File: src/rtl/multi_period_timer_pkg.sv
// Shared definitions for multi_period_timer: channel state encoding, mode values
// and the prescaler width helper.
package multi_period_timer_pkg;

  typedef enum logic {
    ST_IDLE = 1'b0,
    ST_RUN  = 1'b1
  } state_t;

  localparam logic MODE_ONESHOT  = 1'b0;
  localparam logic MODE_PERIODIC = 1'b1;

  // Enough bits to count 0..cpt-1, never less than one bit.
  function automatic int unsigned presc_width(input int unsigned cpt);
    return (cpt <= 2) ? 1 : $clog2(cpt);
  endfunction

endpackage

File: src/rtl/tick_prescaler.sv
// Base-tick prescaler: counts 0..CLK_PER_TICK-1 while enabled and flags a tick
// in the cycle it wraps. A clear restarts the phase and takes priority over enable.
module tick_prescaler
  import multi_period_timer_pkg::*;
#(
  parameter int unsigned CLK_PER_TICK = 100000
) (
  input  logic clk,
  input  logic rst,
  input  logic clr,
  input  logic en,
  output logic tick
);

  localparam int unsigned W = presc_width(CLK_PER_TICK);
  localparam logic [W-1:0] CNT_MAX = W'(CLK_PER_TICK - 1);

  logic [W-1:0] cnt;

  always_ff @(posedge clk or negedge rst) begin
    if (!rst) begin
      cnt <= '0;
    end else if (clr) begin
      cnt <= '0;
    end else if (en) begin
      cnt <= (cnt == CNT_MAX) ? '0 : cnt + 1'b1;
    end
  end

  assign tick = en && !clr && (cnt == CNT_MAX);

endmodule

File: src/rtl/multi_period_timer.sv
// CHANNELS independent one-shot/periodic timers, each with its own prescaler.
// Optional macro MULTI_PERIOD_TIMER_PAUSE_EN adds a per-channel pause input.
module multi_period_timer
  import multi_period_timer_pkg::*;
#(
  parameter int unsigned CHANNELS     = 4,
  parameter int unsigned PERIOD_W     = 16,
  parameter int unsigned CLK_PER_TICK = 100000
) (
  input  logic                         clk,
  input  logic                         rst,
  input  logic [CHANNELS-1:0]          start,
  input  logic [CHANNELS-1:0]          stop,
  input  logic [CHANNELS-1:0]          mode,
  input  logic [CHANNELS*PERIOD_W-1:0] period,
`ifdef MULTI_PERIOD_TIMER_PAUSE_EN
  input  logic [CHANNELS-1:0]          pause,
`endif
  output logic [CHANNELS-1:0]          busy,
  output logic [CHANNELS-1:0]          expire,
  output logic [CHANNELS-1:0]          zero_err
);

  for (genvar i = 0; i < CHANNELS; i++) begin : g_ch
    state_t                state, state_n;
    logic [PERIOD_W-1:0]   cnt, cnt_n, per, per_n, per_in, cnt_inc;
    logic                  mode_q, mode_n;
    logic                  exp_q, exp_n, zerr_q, zerr_n;
    logic                  tick, tick_en, presc_clr;

    assign per_in  = period[i*PERIOD_W +: PERIOD_W];
    assign cnt_inc = cnt + 1'b1;

`ifdef MULTI_PERIOD_TIMER_PAUSE_EN
    assign tick_en = (state == ST_RUN) && !pause[i];
`else
    assign tick_en = (state == ST_RUN);
`endif
    assign presc_clr = start[i] || stop[i];

    tick_prescaler #(
      .CLK_PER_TICK(CLK_PER_TICK)
    ) u_presc (
      .clk  (clk),
      .rst  (rst),
      .clr  (presc_clr),
      .en   (tick_en),
      .tick (tick)
    );

    always_comb begin
      state_n = state;
      cnt_n   = cnt;
      per_n   = per;
      mode_n  = mode_q;
      exp_n   = 1'b0;
      zerr_n  = 1'b0;
      if (stop[i]) begin
        state_n = ST_IDLE;
      end else if (start[i]) begin
        // A zero-period start also aborts a running channel: it could never expire.
        if (per_in == '0) begin
          zerr_n  = 1'b1;
          state_n = ST_IDLE;
        end else begin
          state_n = ST_RUN;
          per_n   = per_in;
          mode_n  = mode[i];
          cnt_n   = '0;
        end
      end else if (state == ST_RUN && tick) begin
        if (cnt_inc == per) begin
          exp_n = 1'b1;
          cnt_n = '0;
          if (mode_q == MODE_ONESHOT) begin
            state_n = ST_IDLE;
          end
        end else begin
          cnt_n = cnt_inc;
        end
      end
    end

    always_ff @(posedge clk or negedge rst) begin
      if (!rst) begin
        state  <= ST_IDLE;
        cnt    <= '0;
        per    <= '0;
        mode_q <= MODE_ONESHOT;
        exp_q  <= 1'b0;
        zerr_q <= 1'b0;
      end else begin
        state  <= state_n;
        cnt    <= cnt_n;
        per    <= per_n;
        mode_q <= mode_n;
        exp_q  <= exp_n;
        zerr_q <= zerr_n;
      end
    end

    assign busy[i]     = (state == ST_RUN);
    assign expire[i]   = exp_q;
    assign zero_err[i] = zerr_q;
  end

endmodule

File: config.mk
export PLATFORM = ihp-sg13g2
export DESIGN_NAME = multi_period_timer
export DESIGN_NICKNAME = d
export VERILOG_FILES = /design/src/rtl/multi_period_timer_pkg.sv /design/src/rtl/tick_prescaler.sv /design/src/rtl/multi_period_timer.sv
export SDC_FILE = /design/constraint.sdc
export NUM_CORES = 1
export LEC_CHECK = 0
export ABC_AREA = 1
export CAP_MARGIN = 30
export CORE_ASPECT_RATIO = 1.75
export CORE_MARGIN = 20
export CORE_UTILIZATION = 30
export CTS_BUF_LIST = sg13g2_buf_4
export CTS_CLUSTER_DIAMETER = 200
export DETAILED_ROUTE_END_ITERATION = 8
export DONT_BUFFER_PORTS = 1
export PLACE_DENSITY = 0.51
export SYNTH_ARGS = -nofsm -noshare
export SYNTH_HDL_FRONTEND = slang
export SYNTH_SLANG_ARGS = --single-unit
File: constraint.sdc
create_clock -name clk -period 1.93 [get_ports clk]
set_input_delay 0.386 -clock clk [delete_from_list [all_inputs] [get_ports clk]]
set_output_delay 0.386 -clock clk [all_outputs]
set_load 0.02 [all_outputs]
After elaboration in Yosys (flattened, before gate mapping). Index checks and enable logic that the tools add are counted. Widths: inputs -> output; s select.

Logic and storage cells: 192. Flip-flop bits (word level): 212. Input port bits: 78.

Bitwise logic cells: 8. Reduce and logical (&&, ||, !) cells: 52. Mux-type cells: 80. $add $sub $neg: 8. Equal/unequal tests: 16.

Operator list (count): $mux 16 (16); $mux 17 (12); $add 17x1->17 const B (4); $eq 17x17->1 const B (4); $add 16x1->16 const B (4); $eq 16x16->1 (4); $logic_not 16->1 (4); $mux 1 (52); $reduce_and 3->1 (12); $reduce_bool 3->1 (8); $reduce_bool 2->1 (8); $logic_and 1x1->1 (12); $ne 3x3->1 const B (4); $ne 2x2->1 const B (4); $not 1->1 (8); $logic_not 1->1 (4); $logic_or 1x1->1 (4).

Depth between registers and ports, before layout. Gate-level depths: netlist of the first run.

Word-level depth: 8. Mapped depth: 22.

Cells and area by module. From an unflattened synthesis of the first run, not the netlist that was laid out.

Cell total of the unflattened synthesis: 1478. Area total of the unflattened synthesis: 21945.2 µm².

Modules (own cells, without submodules): multi_period_timer (times used 1, cells an instance 1024, area an instance 15319.0 µm²); tick_prescaler at g_ch[0].u_presc ... (times used 3, cells an instance 113, area an instance 1656.5 µm²); tick_prescaler at g_ch[3].u_presc (times used 1, cells an instance 115, area an instance 1656.5 µm²).

Least setup slack after synthesis of the first run. OpenSTA, ideal clock, no wires.

Kind: reg-to-reg. Start: register g_ch[0].cnt[0]. End: register g_ch[0].cnt[14]. Clock period less this slack: 1851 ps. Data required time: 1811 ps. Cell stages (with the launch flop): 18. Slack: 79 ps. Setup time: 119 ps. Arrival time: 1732 ps. Path through: dfrbpq_1 > buf_16 > nand3_1 > buf_4 > nor3_2 > nand4_1 > nor3_2 > nand3_1 > nor3_2 > nand3_1 > nand2_2 > nand2_2 > nand2_2 > nand3_1 > buf_8 > buf_16 > nand3_1 > nand2_2.

Longest elaborated chain between the ends: 5.

Ends and longest elaborated chain: from (decl) (RTL line multi_period_timer.sv:26) `logic [PERIOD_W-1:0] cnt, cnt_n, per, per_n, per_in, cnt_inc;`; from (signal assigned) (RTL line multi_period_timer.sv:94) `cnt <= cnt_n;`; $add 16x1->16 (*) (RTL line multi_period_timer.sv:32) `assign cnt_inc = cnt + 1'b1;`; $eq 16x16->1 (RTL line multi_period_timer.sv:72) `if (cnt_inc == per) begin`; $mux 16 (*) (RTL line multi_period_timer.sv:72); $mux 16 (*) (RTL line multi_period_timer.sv:71) `end else if (state == ST_RUN && tick) begin`; $mux 16 (*) (RTL line multi_period_timer.sv:60) `end else if (start[i]) begin`.

Mark *: on every way between the ends. The rest lies on a longest branch, timed or not. The select of a mux whose other input is x is not followed. A chain may end at the register's enable or synchronous reset.

Final worst setup path of the first run.
Start: register g_ch[1].cnt[0]. End: register g_ch[1].cnt[8].

Longest elaborated chain between the ends: 5.

Ends and longest elaborated chain (RTL line): from (decl) (multi_period_timer.sv:26); from (signal assigned) (multi_period_timer.sv:94); $add 16x1->16 (*) (multi_period_timer.sv:32); $eq 16x16->1 (multi_period_timer.sv:72); $mux 16 (*) (multi_period_timer.sv:72); $mux 16 (*) (multi_period_timer.sv:71); $mux 16 (*) (multi_period_timer.sv:60).

Marks and branches as above.

==> impl_metrics.csv, run 1 <==
group,metric,value,unit
outcome,status,"finished, violations left",
outcome,violations,"negative setup slack",
min_path,hold_end,"g_ch[0].mode_q",
placed_design,place.gp.congestion,0.511,
floorplanning,die_h,396,µm
clock_tree,hold_buffers,0,
sta,setup_ws,-0.0453,ns
route,drt_first_pass_iters,4,
logic_synthesis,yosysWarnings,1,
floorplanning,coreArea,0.0712,mm²
min_path,min_path_cells,2,
clock_tree,cts_tree,"done",
placed_design,dp_hpwl,27500,µm
floorplanning,initial_core_util,30.4,%
critical_path,worst_ep_arrival_time,2.26,ns
global_route,overflow,0,
cells_and_area,areaGrowthSynthToFinish,6.58,%
clock_tree,ctsLongestPathBuffers,3,
critical_path,rrSetupSlack,-0.05,ns
sta,timing.final.crit_period,1.98,ns
global_route,antenna_found_initial,0,
sta,hold_violations,0,
clock_tree,cts_max_level,2,
floorplanning,num_rows,93,
route,wl_per_cell,23.2,µm
logic_synthesis,synthCells,1492,
route,wl,37700,µm
route,vias_per_cell,5.90,
sta,fin_skew,0.0145,ns
placed_design,preCtsSetupSlack,-0.0129,ns
sta,fmax,506,MHz
sta,setup_viol,35,
sta,worst_pin_slew,0.541,ns
clock_tree,cts-root-buf,"buf_4",
placed_design,io_buffer_count,0,
logic_synthesis,syn_area_per_cell,14.5,µm²
sta,finalSetupTns,-0.674,ns
cells_and_area,finish.instance_area,0.0231,mm²
sta,period_share,102,%
global_route,grt_pass1_wl,60500,µm
cells_and_area,final_common_cell,"nand2_1",
sta,drv_fanout,0,
logic_synthesis,netlist_area,0.0217,mm²
cells_and_area,diodes,0,
power_and_ir_drop,p_total,8.57,mW
critical_path,critPathMaxFanout,5,
route,antenna_left,0,
global_route,grt_pass1_vias,9698,
logic_synthesis,synth_nets,1570,
global_route,gr-usage-all-layers,5.16,%
placed_design,dpl-instance-area,0.0220,mm²
route,drcViolationCount,0,
logic_synthesis,yosys.area.top_type_share,47.9,%
floorplanning,tap_cells,0,
cells_and_area,final_cell_mix,"nand2_1, dfrbpq_1, nor2_1, inv_1, nand3_1",
cells_and_area,fin_util,32.4,%
sta,rsz0062_at_grt,"true",
critical_path,worstSetupStartpointType,"register",
power_and_ir_drop,leakage,3080,nW
logic_synthesis,yosysTopAreaCell,"dfrbpq_1",
sta,slew_viol_final,0,
floorplanning,ioPinCount,90,
power_and_ir_drop,ir_drop,0.00802,V
min_path,worstHoldPathType,"primary input to register",
critical_path,required,2.21,ns
route,drtIter0Drc,468,
job,max_cap_viol_count,0,
power_and_ir_drop,power.density,371,mW/mm²
clock_tree,clk_pin_slew,0.06,ns
cells_and_area,nets,1704,
floorplanning,die_w,243,µm
logic_synthesis,ys_seq_area_share,47.9,%
logic_synthesis,synthFlopType,"dfrbpq_1",
clock_tree,numCtsBuffers,32,
critical_path,reg2reg_from,"g_ch[1].cnt[0]",
global_route,grt_max_degree,213,
clock_tree,clk_latency,0.39,ns
critical_path,crit_type,"register to register",
sta,relSlewSlack,78.4,%
min_path,min_from,"mode[0]",
critical_path,cp-end-kind,"register",
cells_and_area,drive_gt1_share,9.72,%
critical_path,r2r-end,"g_ch[1].cnt[8]",
floorplanning,die-area,0.0962,mm²
critical_path,r2r_cells,13,
logic_synthesis,synth_seq_cells,212,
logic_synthesis,ys_types,31,
clock_tree,clock-sinks,212,
route,vias,9591,
logic_synthesis,synth.area.top_cells,"dfrbpq_1, nand2_1, nor2_1",
## timing repair
action,CTS,global route
pin swaps,6,35
setup endpoints to repair,33,80
resized for setup,4,69
setup buffers,10,16
## cell usage after synthesis, types with 3 or more instances
master,instances
a21oi_1,70
a221oi_1,9
and2_1,5
and3_1,5
buf_1,45
buf_16,4
buf_2,3
buf_4,5
buf_8,8
dfrbpq_1,212
dlygate4sd2_1,3
inv_1,156
mux2_1,40
nand2_1,324
nand2_2,25
nand2b_1,32
nand3_1,149
nand4_1,26
nor2_1,191
nor2b_1,21
nor3_1,51
nor3_2,16
nor4_1,22
o21ai_1,19
xnor2_1,21
xor2_1,25
## worst max-delay path, stage by stage, from the launching register on
cell and delay (ns):
dfrbpq_2 0.20, nand3_1 0.12, nor3_2 0.14, nand4_1 0.18
nor3_2 0.14, nand3_1 0.16, nor3_2 0.17, xnor2_1 0.16
xor2_1 0.14, nand3_1 0.14, buf_8 0.13, buf_8 0.08
nand3_1 0.03, nand2_1 0.06
## stage by stage
step	std cells	hold WS (ns)
after floorplan	1492	0.265
after global placement	1566	0.276
after detailed placement	1566	0.277
after CTS	1610	0.0462
after global routing	1626	0.0174
final	1626	0.0921
## how the worst max path moves through the flow
stage | slack, ns | startpoint | end | depth (start not counted)
final | -0.05 | g_ch[1].cnt[0] | g_ch[1].cnt[8] | 13
after CTS | -0.006 | g_ch[3].cnt[2] | g_ch[3].cnt[5] | 15
after global placement | 0.02 | g_ch[3].cnt[2] | g_ch[3].cnt[7] | 15
after floorplan | 0.08 | g_ch[0].cnt[0] | g_ch[0].cnt[14] | 17
after detailed placement | -0.01 | g_ch[2].cnt[0] | g_ch[2].cnt[1] | 14
after global routing | -0.26 | g_ch[3].cnt[2] | g_ch[3].cnt[0] | 19
## cells by family after synthesis
| logic type | after synthesis | share of synthesized area, % |
|---|---|---|
| flip-flops | 212 | 47.9 |
| multiplexers | 40 | 3.35 |
| buffers and inverters | 224 | 7.79 |
| AO/OA/AOI/OAI | 99 | 4.39 |
| AND/OR/NAND/NOR | 871 | 33.5 |
| XOR/XNOR | 46 | 3.08 |
## metal layers
metal   wire length (µm)  global-route usage, %  vias up
Metal5                 0                      0        -
Metal4               536                      0        0
Metal3             15200                   7.48      103
Metal2             22000                   13.8     4225
Metal1                 -                      -     5263
## layout make-up
class	instances	area, µm²
sequential	212	10400
clock buffer	33	479
fill	4742	48100
clock inverter	1	10.9
inverter	156	849
timing repair buffer	168	1630
multi-input combinational	1056	9740
## flip-flops by register name, indices dropped and copies added, names as in the netlist
signal and count:
g_ch.exp_q 4, g_ch.u_presc.cnt 68, g_ch.cnt 64, g_ch.mode_q 4
g_ch.zerr_q 4, g_ch.state 4, g_ch.per 64
## where the power goes
| part | internal, mW | switching, mW | total [mW] |
|---|---|---|---|
| clock | 0.637 | 1.03 | 1.66 |
| combinational | 0.290 | 0.305 | 0.595 |
| sequential | 6.20 | 0.109 | 6.31 |
| total | 7.13 | 1.44 | 8.57 |
Note: power is estimated with default switching activity, not from simulation.
==> run 2: changes to the inputs <==
--- a/config.mk
+++ b/config.mk
@@ -5,16 +5,15 @@
 export SDC_FILE = /design/constraint.sdc
 export NUM_CORES = 1
 export LEC_CHECK = 0
-export ABC_AREA = 1
 export CAP_MARGIN = 30
 export CORE_ASPECT_RATIO = 1.75
 export CORE_MARGIN = 20
-export CORE_UTILIZATION = 30
+export CORE_UTILIZATION = 60
 export CTS_BUF_LIST = sg13g2_buf_4
 export CTS_CLUSTER_DIAMETER = 200
 export DETAILED_ROUTE_END_ITERATION = 8
 export DONT_BUFFER_PORTS = 1
-export PLACE_DENSITY = 0.51
+export PLACE_DENSITY = 0.83
 export SYNTH_ARGS = -nofsm -noshare
 export SYNTH_HDL_FRONTEND = slang
 export SYNTH_SLANG_ARGS = --single-unit
==> constraint.sdc (replaced) <==
create_clock -name clk -period 2.3 [get_ports clk]
set_input_delay 0.46 -clock clk [delete_from_list [all_inputs] [get_ports clk]]
set_output_delay 0.46 -clock clk [all_outputs]
set_load 0.02 [all_outputs]
==> run 2 against run 1 <==
  * The flow now finishes without violations
  * Synthesized area increased by 9.0%
  * Hold slack better by 0.083 ns
  * Non-clock buffer count shrank 92
  * Critical path depth down 5
  * Routed wire length increased by 7.2%
  * Final cell count is 12% lower
  * Critical path type unchanged
==> impl_metrics.csv, run 2 <==
group,metric,value,unit
sta,rsz0062_at_grt,"false",
logic_synthesis,yosysMostFrequentCell,"dfrbpq_1",
power_and_ir_drop,p_switching,1.16,mW
sta,timing.final.crit_period,2.02,ns
sta,worst_pin_slew,0.409,ns
logic_synthesis,synthFlopType,"dfrbpq_1",
global_route,grt_pass1_wl,63700,µm
floorplanning,tap_cells,0,
cells_and_area,final_cells,1435,
sta,relSlewSlack,83.7,%
clock_tree,clk_latency,0.40,ns
power_and_ir_drop,leakage,1060,nW
critical_path,cpMaxStageDelayCell,"nand4_1",
clock_tree,hold_buffers,0,
logic_synthesis,synth.area.top_cells,"dfrbpq_1, mux2_1, nand2_1",
floorplanning,ioPinCount,90,
global_route,grt_pass1_vias,9623,
job,max_cap_viol_count,0,
global_route,overflow,0,
global_route,gr-usage-all-layers,9.13,%
outcome,status,"complete, no violations",
sta,fmax,495,MHz
min_path,worstHoldPathType,"primary input to async pin",
logic_synthesis,synth_nets,1556,
sta,setup_viol,0,
cells_and_area,seqCellArea,0.0104,mm²
route,wl,40400,µm
cells_and_area,areaGrowthSynthToFinish,-1.81,%
clock_tree,post-cts-setup-buffers,0,
clock_tree,numCtsBuffers,32,
route,drt_first_pass_iters,7,
logic_synthesis,synth_seq_cells,212,
critical_path,cp_slowest_stage_delay,0.34,ns
placed_design,place_inst,1401,
sta,slew_viol_final,0,
power_and_ir_drop,pwr-share-clk,19.0,%
power_and_ir_drop,switching_share,16.3,%
cells_and_area,fillers,1966,
placed_design,place.gp.congestion,0.550,
floorplanning,initial_core_util,61.4,%
clock_tree,post_cts_resized,0,
sta,period_share,87.9,%
critical_path,worstSetupStartpointType,"register",
route,antenna_left,0,
clock_tree,cts_max_level,2,
cells_and_area,nets,1513,
cells_and_area,largestRegisters,"g_ch.u_presc.cnt (68), g_ch.cnt (64), g_ch.per (64)",
clock_tree,clock-sinks,212,
critical_path,worst_ep_arrival_time,2.29,ns
clock_tree,cts_tree,"done",
logic_synthesis,ys_top_cells_by_count,"dfrbpq_1, nand2_1, nor2_1, buf_1, mux2_1",
sta,whs,0.175,ns
cells_and_area,final_cell_mix,"dfrbpq_1, nand2_1, nor2_1, mux2_1, buf_1",
global_route,antenna_found_initial,0,
sta,fin_skew,0.0212,ns
logic_synthesis,ys_seq_area_share,43.9,%
route,vias_per_cell,7.26,
power_and_ir_drop,ir_drop,0.0101,V
route,drtIter0Drc,859,
logic_synthesis,synthCells,1478,
power_and_ir_drop,seqPwrFrac,74.3,%
cells_and_area,largest_register_ffs,68,
route,vias,10424,
placed_design,dp_hpwl,30400,µm
route,drcViolationCount,0,
power_and_ir_drop,power.density,306,mW/mm²
logic_synthesis,yosysWarnings,1,
clock_tree,clk_pin_slew,0.06,ns
cells_and_area,multi_input_area,0.0115,mm²
sta,hold_violations,0,
logic_synthesis,ys_types,38,
power_and_ir_drop,p_comb_share,6.7,%
placed_design,io_buffer_count,0,
global_route,grt_max_degree,213,
critical_path,cp-end-kind,"register",
cells_and_area,final_common_cell,"dfrbpq_1",
floorplanning,die_h,303,µm
power_and_ir_drop,internal-power,5.95,mW
cells_and_area,diodes,0,
clock_tree,ctsLongestPathBuffers,3,
critical_path,required,2.57,ns
clock_tree,cts-root-buf,"buf_4",
logic_synthesis,yosysTopAreaCell,"dfrbpq_1",
floorplanning,num_rows,68,
logic_synthesis,netlist_area,0.0236,mm²
critical_path,path_cells,"nand4_1 -> nor3_2 -> mux2_1 -> a221oi_1 -> nand4_1 -> buf_2 -> nand3_1 -> nand3_1",
critical_path,critPathMaxFanout,8,
cells_and_area,drive_gt1_share,3.28,%
logic_synthesis,yosys.area.top_type_share,43.9,%
route,wl_per_cell,28.2,µm
floorplanning,die_w,190,µm
floorplanning,die-area,0.0575,mm²
sta,finalSetupTns,0,ns
cells_and_area,registers.top_by_ff_count,"g_ch.u_presc.cnt",
critical_path,crit_type,"register to register",
floorplanning,coreArea,0.0385,mm²
sta,drv_fanout,0,
logic_synthesis,syn_area_per_cell,16.0,µm²
## run 2: worst paths after layout
check                                   startpoint                 endpoint  slack, ns  cells after the start
max                                 g_ch[1].cnt[6]          g_ch[1].cnt[15]       0.28                      8
min                                            rst           g_ch[2].per[6]       0.18                      0
max reg2reg                         g_ch[1].cnt[6]          g_ch[1].cnt[15]       0.28                      8
min reg2reg                g_ch[0].u_presc.cnt[16]  g_ch[0].u_presc.cnt[16]       0.32                      2
max in group asynchronous                      rst           g_ch[1].per[5]       1.86                      0
min in group clk                        period[37]           g_ch[2].per[5]       0.18                      1
## run 2: power by group through the flow
stage               Clock, mW  Sequential (mW)  Combinational (mW)
floorplan                   0             5.30               0.421
global placement            0             5.35               0.454
detailed placement          0             5.36               0.468
CTS                      1.37             5.28               0.471
global route             1.49             5.29               0.518
finish                   1.35             5.28               0.475
## run 2: critical path, delay by kind of cell (launching register included)
kind                   cells  cell delay (ns)
buffers and inverters      1             0.20
AND/OR/NAND/NOR            5             1.04
AO/OA/AOI/OAI              1             0.16
multiplexers               1             0.22
flip-flops                 1             0.28
## run 2: area by class of cell
cell class,instances,area share [%]
Clock buffer,33,2.06
Clock inverter,1,0.0469
Inverter,47,1.10
Multi-Input combinational cell,1066,49.6
Sequential cell,212,44.7
Timing Repair Buffer,76,2.39
## run 2: cell families after synthesis
| kind of cell | Yosys count | synth area share, % |
|---|---|---|
| buffers and inverters | 200 | 7.32 |
| xor gates and xnor gates | 111 | 6.82 |
| AOI/OAI and AO/OA | 174 | 8.16 |
| muxes | 83 | 6.46 |
| and+or+nand+nor | 698 | 27.3 |
| DFF | 212 | 43.9 |
## run 2: through the flow
stage	cell area (µm²)	power, mW	util, %	worst slack [ns]
final	23200	7.11	60.3	0.279
after global routing	23200	7.31	60.3	0.110
after CTS	23200	7.12	60.3	0.303
after detailed placement	22700	5.83	59.0	0.324
after global placement	22700	5.81	59.0	0.306
after floorplan	23600	5.72	-	0.633
## run 2: routing by layer
layer	wire length, µm	GRT usage [%]
Metal5	5	0
Metal4	2830	0.389
Metal2	23300	26.9
Metal3	14300	11.1
==> run 3: changes to the inputs <==
--- a/config.mk
+++ b/config.mk
@@ -6,14 +6,16 @@
 export NUM_CORES = 1
 export LEC_CHECK = 0
 export CAP_MARGIN = 30
+export CELL_PAD_IN_SITES_DETAIL_PLACEMENT = 0
+export CELL_PAD_IN_SITES_GLOBAL_PLACEMENT = 1
 export CORE_ASPECT_RATIO = 1.75
 export CORE_MARGIN = 20
-export CORE_UTILIZATION = 60
+export CORE_UTILIZATION = 56
 export CTS_BUF_LIST = sg13g2_buf_4
 export CTS_CLUSTER_DIAMETER = 200
 export DETAILED_ROUTE_END_ITERATION = 8
 export DONT_BUFFER_PORTS = 1
-export PLACE_DENSITY = 0.83
+export PLACE_DENSITY = 0.94
 export SYNTH_ARGS = -nofsm -noshare
 export SYNTH_HDL_FRONTEND = slang
 export SYNTH_SLANG_ARGS = --single-unit
==> run 3 against run 2 <==
  * Clock-buffer cell count is the same
  * Global-route usage shrank 0.45 points
  * Worst setup slack got worse by 0.030 ns
  * Cell area about the same
  * Register-to-register slack worse by 0.03 ns
  * Via count fell by 2.4%
  * Flip-flop and latch count did not move
  * Critical path type unchanged
  * Critical endpoint is now g_ch[3].cnt[10]
  * Highest routed layer unchanged
==> impl_metrics.csv, run 3 (synthesis results as in run 2) <==
group,metric,value,unit
min_path,worstHoldPathType,"primary input to async pin",
sta,timing.final.crit_period,2.05,ns
clock_tree,clock-sinks,212,
route,vias,10174,
route,antenna_left,0,
clock_tree,clk_latency,0.38,ns
placed_design,place.gp.congestion,0.584,
cells_and_area,drive_gt1_share,3.20,%
floorplanning,tap_cells,0,
clock_tree,hold_buffers,0,
critical_path,worst_ep_arrival_time,2.32,ns
floorplanning,die_h,312,µm
global_route,overflow,0,
global_route,antenna_found_initial,0,
sta,period_share,89.2,%
power_and_ir_drop,ir_drop,0.00431,V
sta,finalSetupTns,0,ns
sta,worst_pin_slew,0.426,ns
cells_and_area,diodes,0,
cells_and_area,multi_input_area,0.0115,mm²
route,drt_first_pass_iters,4,
floorplanning,die-area,0.0609,mm²
placed_design,io_buffer_count,0,
global_route,grt_pass1_vias,9733,
floorplanning,ioPinCount,90,
route,vias_per_cell,7.08,
sta,drv_fanout,0,
critical_path,required,2.57,ns
global_route,grt_max_degree,213,
power_and_ir_drop,leakage,1240,nW
route,drcViolationCount,0,
global_route,grt_pass1_wl,64100,µm
clock_tree,numCtsBuffers,32,
cells_and_area,areaGrowthSynthToFinish,-1.79,%
cells_and_area,seqCellArea,0.0104,mm²
route,wl_metal4,1980,µm
route,wl_metal2,23700,µm
power_and_ir_drop,power.density,306,mW/mm²
clock_tree,post-cts-setup-buffers,0,
floorplanning,num_rows,71,
clock_tree,cts-root-buf,"buf_4",
route,metal3_wirelength,15000,µm
clock_tree,cts_tree,"done",
critical_path,cp-end-kind,"register",
cells_and_area,registers.top_by_ff_count,"g_ch.u_presc.cnt",
sta,fmax,488,MHz
power_and_ir_drop,p_total,7.11,mW
cells_and_area,largestRegisters,"g_ch.u_presc.cnt (68), g_ch.cnt (64), g_ch.per (64)",
clock_tree,cts_max_level,2,
clock_tree,post_cts_resized,0,
floorplanning,coreArea,0.0416,mm²
sta,rsz0062_at_grt,"false",
job,max_cap_viol_count,0,
sta,hold_violations,0,
sta,relSlewSlack,83.0,%
cells_and_area,largest_register_ffs,68,
critical_path,critPathMaxFanout,7,
global_route,gr-usage-all-layers,8.68,%
route,drtIter0Drc,678,
placed_design,dp_hpwl,30600,µm
cells_and_area,nets,1514,
sta,setup_viol,0,
route,wl,40600,µm
floorplanning,die_w,195,µm
sta,slew_viol_final,0,
sta,fin_skew,0.00839,ns
floorplanning,initial_core_util,56.8,%
cells_and_area,fillers,2263,
outcome,status,"complete, no violations",
cells_and_area,final_common_cell,"dfrbpq_1",
critical_path,crit_type,"register to register",
clock_tree,clk_pin_slew,0.05,ns
cells_and_area,final_cell_mix,"dfrbpq_1, nand2_1, nor2_1, mux2_1, buf_1",
clock_tree,ctsLongestPathBuffers,3,
critical_path,worstSetupStartpointType,"register",
route,wl_per_cell,28.3,µm
-- run 3: area by class of cell --
cell class                      instances  area share, %
Clock buffer                           33           2.06
Clock inverter                          1         0.0469
Inverter                               47           1.10
Multi-Input combinational cell       1066           49.6
Sequential cell                       212           44.7
Timing Repair Buffer                   77           2.42
-- run 3: metrics by stage --
step	utilization, %	cells	instance area [µm²]	hold slack, ns	setup WS [ns]
3_3_place_gp	54.6	1402	22700	0.301	0.277
6_report	55.8	1436	23200	0.189	0.249
4_1_cts	55.8	1436	23200	0.177	0.271
5_1_grt	55.8	1436	23200	0.142	0.0748
2_1_floorplan	-	1478	23600	0.278	0.633
3_5_place_dp	54.6	1402	22700	0.311	0.263
-- run 3: report_power, final --
group          internal, mW  total (mW)  switching, mW
Combinational         0.257       0.477          0.220
Clock                 0.534        1.35          0.816
Sequential             5.16        5.28          0.123
-- run 3: worst paths after layout --
path                                              start                 endpoint  slack (ns)  cells past startpoint
worst min register to register  g_ch[0].u_presc.cnt[16]  g_ch[0].u_presc.cnt[16]        0.32                      2
worst max-delay path                     g_ch[3].cnt[1]          g_ch[3].cnt[10]        0.25                      8
max in group asynchronous                           rst           g_ch[0].zerr_q        1.93                      0
min in group clk                             period[63]          g_ch[3].per[15]        0.20                      1
worst min-delay path                                rst           g_ch[2].cnt[4]        0.19                      0
worst max register to register           g_ch[3].cnt[1]          g_ch[3].cnt[10]        0.25                      8
-- run 3: worst max-delay path, cell delays in order (launching register included) --
cell	delay [ns]
dfrbpq_1	0.21
buf_1	0.15
nand3_1	0.28
nor4_2	0.28
mux2_1	0.23
a221oi_1	0.15
nand4_1	0.41
o21ai_1	0.17
nand2_1	0.07
-- run 3: per-layer routing --
metal / vias up / GRT usage [%] / part of all wire, %
Metal1: 5209 / - / -
Metal2: 4652 / 24.9 / 58
Metal3: 311 / 11.1 / 37
Metal4: 2 / 0.472 / 4.9
Metal5: - / 0 / 0.0098
